`src/rtl/dataram_master.sv`:
```
// ============================================================================
// Module      : dataram_master
// Description : Sequencer that converts core byte/bit requests into single-
//               cycle accesses on an internal data RAM port. Bit operations
//               map into the bit-addressable area starting at BIT_BASE.
//               Read-modify-write operations (SETB/CLRB/CPLB/XCHB) are
//               compiled in only when DATARAM_MASTER_RMW_EN is defined;
//               otherwise they complete immediately with err.
// Ports       : clk, rst_n              clock, async active-low reset
//               req, op, addr           core request / opcode / address
//               wdata, wbit             write byte / write bit
//               ack, err, busy, rdata   completion pulse, reject flag,
//                                       busy status, result byte
//               ram_cs_n, ram_rw,       RAM strobe, direction (1 = read),
//               ram_bb                  byte(1)/bit(0) access select
//               ram_addr, ram_pos       RAM byte address, one-hot bit pos
//               ram_din, ram_bin        RAM write byte / write bit
//               ram_dout, ram_bout      RAM read byte / read bit
// Macro       : DATARAM_MASTER_RMW_EN   enables ops 100-111
// Revision    : 1.0 - initial release
// ============================================================================
`default_nettype none

module dataram_master #(
    parameter logic [7:0] BIT_BASE = 8'h20
) (
    input  logic       clk,
    input  logic       rst_n,
    input  logic       req,
    input  logic [2:0] op,
    input  logic [7:0] addr,
    input  logic [7:0] wdata,
    input  logic       wbit,
    output logic       ack,
    output logic       err,
    output logic       busy,
    output logic [7:0] rdata,
    output logic       ram_cs_n,
    output logic       ram_rw,
    output logic       ram_bb,
    output logic [7:0] ram_addr,
    output logic [7:0] ram_pos,
    output logic [7:0] ram_din,
    output logic       ram_bin,
    input  logic [7:0] ram_dout,
    input  logic       ram_bout
);

    localparam logic [2:0] c_OP_RDB   = 3'b000;
    localparam logic [2:0] c_OP_WRB   = 3'b001;
    localparam logic [2:0] c_OP_RDBIT = 3'b010;
    localparam logic [2:0] c_OP_WRBIT = 3'b011;
    localparam logic [2:0] c_OP_SETB  = 3'b100;
    localparam logic [2:0] c_OP_CLRB  = 3'b101;
    localparam logic [2:0] c_OP_CPLB  = 3'b110;
    localparam logic [2:0] c_OP_XCHB  = 3'b111;

    typedef enum logic [1:0] {
        S_IDLE = 2'd0,
        S_RD   = 2'd1,
        S_WR   = 2'd2,
        S_DONE = 2'd3
    } state_t;

    state_t     state_q;
    logic [2:0] op_q;
    logic       ack_q;
    logic       err_q;
    logic       busy_q;
    logic [7:0] rdata_q;
    logic       cs_n_q;
    logic       rw_q;
    logic       bb_q;
    logic [7:0] addr_q;
    logic [7:0] pos_q;
    logic [7:0] din_q;
    logic       bin_q;
`ifdef DATARAM_MASTER_RMW_EN
    logic [7:0] wdata_q;  // held for the XCHB write phase
    logic [7:0] old_q;    // value read in RD, returned at ack of an RMW op
`endif

    // Request decode, only meaningful in IDLE
    logic       w_bit_op;
    logic       w_is_wr;
    logic       w_reject;
    logic [7:0] w_bit_addr;
    logic [7:0] w_bit_pos;

    assign w_bit_op = (op == c_OP_RDBIT) || (op == c_OP_WRBIT) ||
                      (op == c_OP_SETB)  || (op == c_OP_CLRB)  ||
                      (op == c_OP_CPLB);
    assign w_is_wr  = (op == c_OP_WRB) || (op == c_OP_WRBIT);
`ifdef DATARAM_MASTER_RMW_EN
    assign w_reject = addr[7];
`else
    // Without RMW support ops 1xx are rejected alongside SFR-space accesses
    assign w_reject = addr[7] | op[2];
`endif
    assign w_bit_addr = BIT_BASE + {4'b0000, addr[6:3]};
    assign w_bit_pos  = 8'b0000_0001 << addr[2:0];

    always_ff @(posedge clk or negedge rst_n) begin
        if (!rst_n) begin
            state_q <= S_IDLE;
            op_q    <= c_OP_RDB;
            ack_q   <= 1'b0;
            err_q   <= 1'b0;
            busy_q  <= 1'b0;
            rdata_q <= 8'h00;
            cs_n_q  <= 1'b1;
            rw_q    <= 1'b1;
            bb_q    <= 1'b1;
            addr_q  <= 8'h00;
            pos_q   <= 8'h00;
            din_q   <= 8'h00;
            bin_q   <= 1'b0;
`ifdef DATARAM_MASTER_RMW_EN
            wdata_q <= 8'h00;
            old_q   <= 8'h00;
`endif
        end else begin
            case (state_q)
                S_IDLE: begin
                    ack_q <= 1'b0;
                    err_q <= 1'b0;
                    if (req) begin
                        op_q   <= op;
                        busy_q <= 1'b1;
`ifdef DATARAM_MASTER_RMW_EN
                        wdata_q <= wdata;
`endif
                        if (w_reject) begin
                            // Completed on the accepting edge: ack/err are
                            // visible for the single DONE cycle
                            ack_q   <= 1'b1;
                            err_q   <= 1'b1;
                            rdata_q <= 8'h00;
                            state_q <= S_DONE;
                        end else begin
                            cs_n_q <= 1'b0;
                            bb_q   <= ~w_bit_op;
                            addr_q <= w_bit_op ? w_bit_addr : addr;
                            pos_q  <= w_bit_op ? w_bit_pos : 8'h00;
                            if (w_is_wr) begin
                                rw_q <= 1'b0;
                                if (w_bit_op) begin
                                    bin_q <= wbit;
                                end else begin
                                    din_q <= wdata;
                                end
                                state_q <= S_WR;
                            end else begin
                                rw_q    <= 1'b1;
                                state_q <= S_RD;
                            end
                        end
                    end
                end

                S_RD: begin
                    if (op_q == c_OP_RDB || op_q == c_OP_RDBIT) begin
                        cs_n_q  <= 1'b1;
                        ack_q   <= 1'b1;
                        rdata_q <= (op_q == c_OP_RDB) ? ram_dout
                                                      : {7'b0, ram_bout};
                        state_q <= S_DONE;
                    end else begin
`ifdef DATARAM_MASTER_RMW_EN
                        // Turn the read straight into the write cycle
                        rw_q <= 1'b0;
                        if (op_q == c_OP_XCHB) begin
                            old_q <= ram_dout;
                            din_q <= wdata_q;
                        end else begin
                            old_q <= {7'b0, ram_bout};
                            case (op_q)
                                c_OP_SETB: bin_q <= 1'b1;
                                c_OP_CLRB: bin_q <= 1'b0;
                                default:   bin_q <= ~ram_bout;
                            endcase
                        end
                        state_q <= S_WR;
`else
                        // Unreachable: 1xx ops never leave IDLE here
                        cs_n_q  <= 1'b1;
                        ack_q   <= 1'b1;
                        rdata_q <= 8'h00;
                        state_q <= S_DONE;
`endif
                    end
                end

                S_WR: begin
                    cs_n_q <= 1'b1;
                    rw_q   <= 1'b1;
                    ack_q  <= 1'b1;
`ifdef DATARAM_MASTER_RMW_EN
                    rdata_q <= (op_q == c_OP_WRB || op_q == c_OP_WRBIT)
                               ? 8'h00 : old_q;
`else
                    rdata_q <= 8'h00;
`endif
                    state_q <= S_DONE;
                end

                S_DONE: begin
                    ack_q   <= 1'b0;
                    err_q   <= 1'b0;
                    busy_q  <= 1'b0;
                    state_q <= S_IDLE;
                end

                default: begin
                    cs_n_q  <= 1'b1;
                    state_q <= S_IDLE;
                end
            endcase
        end
    end

    assign ack      = ack_q;
    assign err      = err_q;
    assign busy     = busy_q;
    assign rdata    = rdata_q;
    assign ram_cs_n = cs_n_q;
    assign ram_rw   = rw_q;
    assign ram_bb   = bb_q;
    assign ram_addr = addr_q;
    assign ram_pos  = pos_q;
    assign ram_din  = din_q;
    assign ram_bin  = bin_q;

endmodule

`default_nettype wire

```
`config.mk`:
```
export PLATFORM = asap7
export DESIGN_NAME = dataram_master
export DESIGN_NICKNAME = d
export VERILOG_FILES = /design/src/rtl/dataram_master.sv
export SDC_FILE = /design/constraint.sdc
export NUM_CORES = 1
export LEC_CHECK = 0
export ABC_AREA = 0
export BUFFER_PORTS_ARGS = -buffer_cell BUFx2_ASAP7_75t_R
export CORE_MARGIN = 1.5
export CORE_UTILIZATION = 56
export CORNER = TC
export DETAILED_ROUTE_END_ITERATION = 16
export MAX_ROUTING_LAYER = M5
export PLACE_DENSITY = 0.85
export REMOVE_ABC_BUFFERS = 1
export SLEW_MARGIN = 20
export SYNTH_ARGS = -nofsm -noshare
export SYNTH_HDL_FRONTEND = slang
export SYNTH_SLANG_ARGS = --single-unit
```
`constraint.sdc`:
```
# times in ps, capacitances in fF
create_clock -name clk -period 380 [get_ports clk]
set_input_delay 38 -clock clk [delete_from_list [all_inputs] [get_ports clk]]
set_output_delay 38 -clock clk [all_outputs]
set_load 1 [all_outputs]
```
==> impl_results.md <==
* Most frequent cells in the layout: BUFx2 (92), INVx1 (49), DFFASRHQNx1 (44), TIEHIx1 (44), OA21x2 (16)
* Diodes inserted at 0
* VDD IR max at between 0.002 and 0.0025 V
* CTS Sinks at between 40 and 50
* Bufs and invs on worst path at 0
* Area leader, netlist: DFFASRHQNx1
* Tightest Pin Transition at between 150 and 200 ps
* Commonest non-fill, non-tap cell in the layout: BUFx2
* Worst path max stage delay at around 100 ps
* Die width at ~10 µm
* Worst Skew at 5.18 ps
* Final Hold Viols at 0
* Drt initial violations at 66
* TritonCTS Buffers at 5
* Final #Nets at 361
* Worst-path maximum fanout at 16
* GRT M2 Usage at 0.163
* RePlAce Congestion at between 0.5 and 0.6
* Sequential Power Share at 0.474
* Setup TNS at 0 ps
* CTS tree: done
* Vias at roughly 2300
* Drt pass-1 iters at 3
* RSZ-0062 raised after global routing: no
* Vias/cell at around 6
* Die Y at about 10 µm
* Die area at roughly 110 µm²
* Worst min-delay path endpoint: op_q[0]
* Hold Path Cell Cnt at 2
* RR Startpoint: state_q[1]
* Gr usage total at 0.0969
* Hold Path Origin: op[0]
* Top FF cell, synth: DFFASRHQNx1
* Switching share of power at 0.356
* Clock transition at path regs at slightly above 40 ps
* PwrDens at between 10000 and 15000 mW/mm²
* Clk network pwr share at 0.138
* Synth top area share at 0.556
* Worst min-delay path class: in -> reg
* Fin Hold WS at 3.97 ps
* Drt total wl at roughly 640 µm
* # port buffers at 70
* Syn Std Cell Area at ~30 µm²
* Synthesized instance count at 200
* M3 GRT Util at 0.136
* Max cap viols at 0
* Fmax at 3250 MHz
* Seq/Total Area, Yosys at 0.556
* Clk buf depth at 2
* R2R setup slack at roughly 72 ps
* CP top delay family: simple AND/OR/NAND/NOR gates
* Critical path's slowest cell: DFFASRHQNx1
* Remaining global-route overflow at 0
* Startpoint Class: flop
* Initial Utilization at 0.586
* Synth Area per Inst at between 0.1 and 0.15 µm²
* Final cycle utilization of the critical path at 0.809
* Int Power at 0.291 mW
* Final setup fails at 0
* Kind of critical path: reg -> reg
* Routed wire per std cell at roughly 1.7 µm
* Switch Pwr at roughly 0.16 mW
* Asr flop ratio synth at 1.00
* Post-route ant nets at 0
* Max Slew Vio Count at 0
* I/O pins at between 70 and 80
* Vias in the first global route at around 2200
* Slew headroom at 0.386
* Postcts setup bufs at 0
* Element type at the critical path end: flop
* Area Growth Syn to Fin at 31.1%
* DPL Wire Length at around 470 µm
* Logic pwr share at 0.388
* CTS root buf: BUFx2
* Pleak at ~27 nW
* Layout cell share with drive strength beyond 1 at 0.391
* Worst R2R Path Depth at 4
* Core Area at between 50 and 60 µm²
* Tmin final at 308 ps
* RR Endpoint: ram_din[6]
* Largest net degree at the start of global routing at 45
* Crit-path cells: NAND3x2 -> OR4x1 -> NAND2x1 -> OA21x2
* Layer with the highest usage: M2
* Synth Register Bits at 44
* Worst endpoint required time at around 420 ps
* Clock Latency Late Sink at 57 ps
* First-pass GRT wire length at roughly 1.0 mm
* Cell variety after synth at 28
* Status: completed
* Critical path data arrival time at approximately 350 ps
* Site Rows at 26
* DRC viols at 0
* Synth warnings at 1
* H-tree Lvls at 2
* Ranking of synthesized cells by area: DFFASRHQNx1 (56%), INVx1 (7.1%), OA21x2 (5.4%)
* GR Util M4 at 0.0301
[Yosys cell counts (2+ instances only)]
master and n:
AND2x2 7, OAI21x1 2, AND4x1 2, DFFASRHQNx1 44
NOR2x1 7, AO32x1 13, AOI21x1 2, BUFx2 3
BUFx6f 3, AND3x1 6, INVx1 49, AO21x1 9
OR2x2 3, AO22x1 3, OR3x1 5, OA21x2 16
OA22x2 4, NAND2x1 12
[metrics by stage]
| step | instance area, µm² | util | total power, mW | instances | setup WS, ps |
|---|---|---|---|---|---|
| after global routing | 39.3 | 0.768 | 0.470 | 382 | 63.1 |
| after CTS | 39.3 | 0.768 | 0.453 | 382 | 75.0 |
| after global placement | 37.5 | 0.732 | 0.389 | 357 | 90.1 |
| final | 39.3 | 0.768 | 0.452 | 382 | 72.4 |
| after floorplan | 30.9 | - | 0.325 | 235 | 104 |
| after detailed placement | 37.5 | 0.732 | 0.392 | 357 | 82.0 |
[metal layers]
metal / share of wire / wire [µm]
M2: 0.36 / 229
M3: 0.45 / 286
M4: 0.12 / 77
M5: 0.069 / 44
M6: 0 / 0
M7: 0 / 0
[state kept, by name, summed over array words and instances (netlist names), 2 cells and up]
name	count
op_q	3
ram_addr	8
ram_din	8
ram_pos	8
rdata	8
state_q	2
[logic make-up (layout without fill, tap and decap cells)]
kind of cell,count (synthesis),after routing,synth area share
AND/OR/NAND/NOR,47,47,0.148
XOR/XNOR,1,1,0.00535
AO/OA/AOI/OAI,50,50,0.184
flip-flops,44,44,0.556
other,1,44,0.00146
buffers and inverters,57,144,0.105
[power by group through the flow]
stage / combinational [mW] / sequential (mW) / clock (mW)
2_1_floorplan: 0.111 / 0.214 / 0
3_3_place_gp: 0.171 / 0.218 / 0
3_5_place_dp: 0.173 / 0.219 / 0
4_1_cts: 0.177 / 0.214 / 0.0625
5_1_grt: 0.186 / 0.217 / 0.0668
6_report: 0.175 / 0.214 / 0.0623
[timing repair]
action,4_1_cts,5_1_grt
hold buffers,17,0
hold endpoints to repair,17,0
gates resized for setup,0,0
[worst max-delay path by stage]
stage,cells past startpoint,from,to
finish,4,state_q[1],ram_din[6]
global route,4,state_q[1],ram_din[6]
CTS,4,state_q[1],ram_din[6]
detailed placement,4,state_q[1],ram_din[6]
global placement,4,state_q[1],ram_din[0]
floorplan,4,state_q[1],ram_din[0]
[final cells by class]
class / count / area [µm²]
clock buffer: 5 / 0.365
tap: 52 / 1.52
tie: 44 / 1.92
timing repair buffer: 87 / 6.34
fill: 272 / 11.9
sequential: 44 / 16.7
inverter: 49 / 2.14
multi-input combinational: 98 / 10.1
clock inverter: 3 / 0.219
No activity file was read; power rests on OpenSTA's default activity.
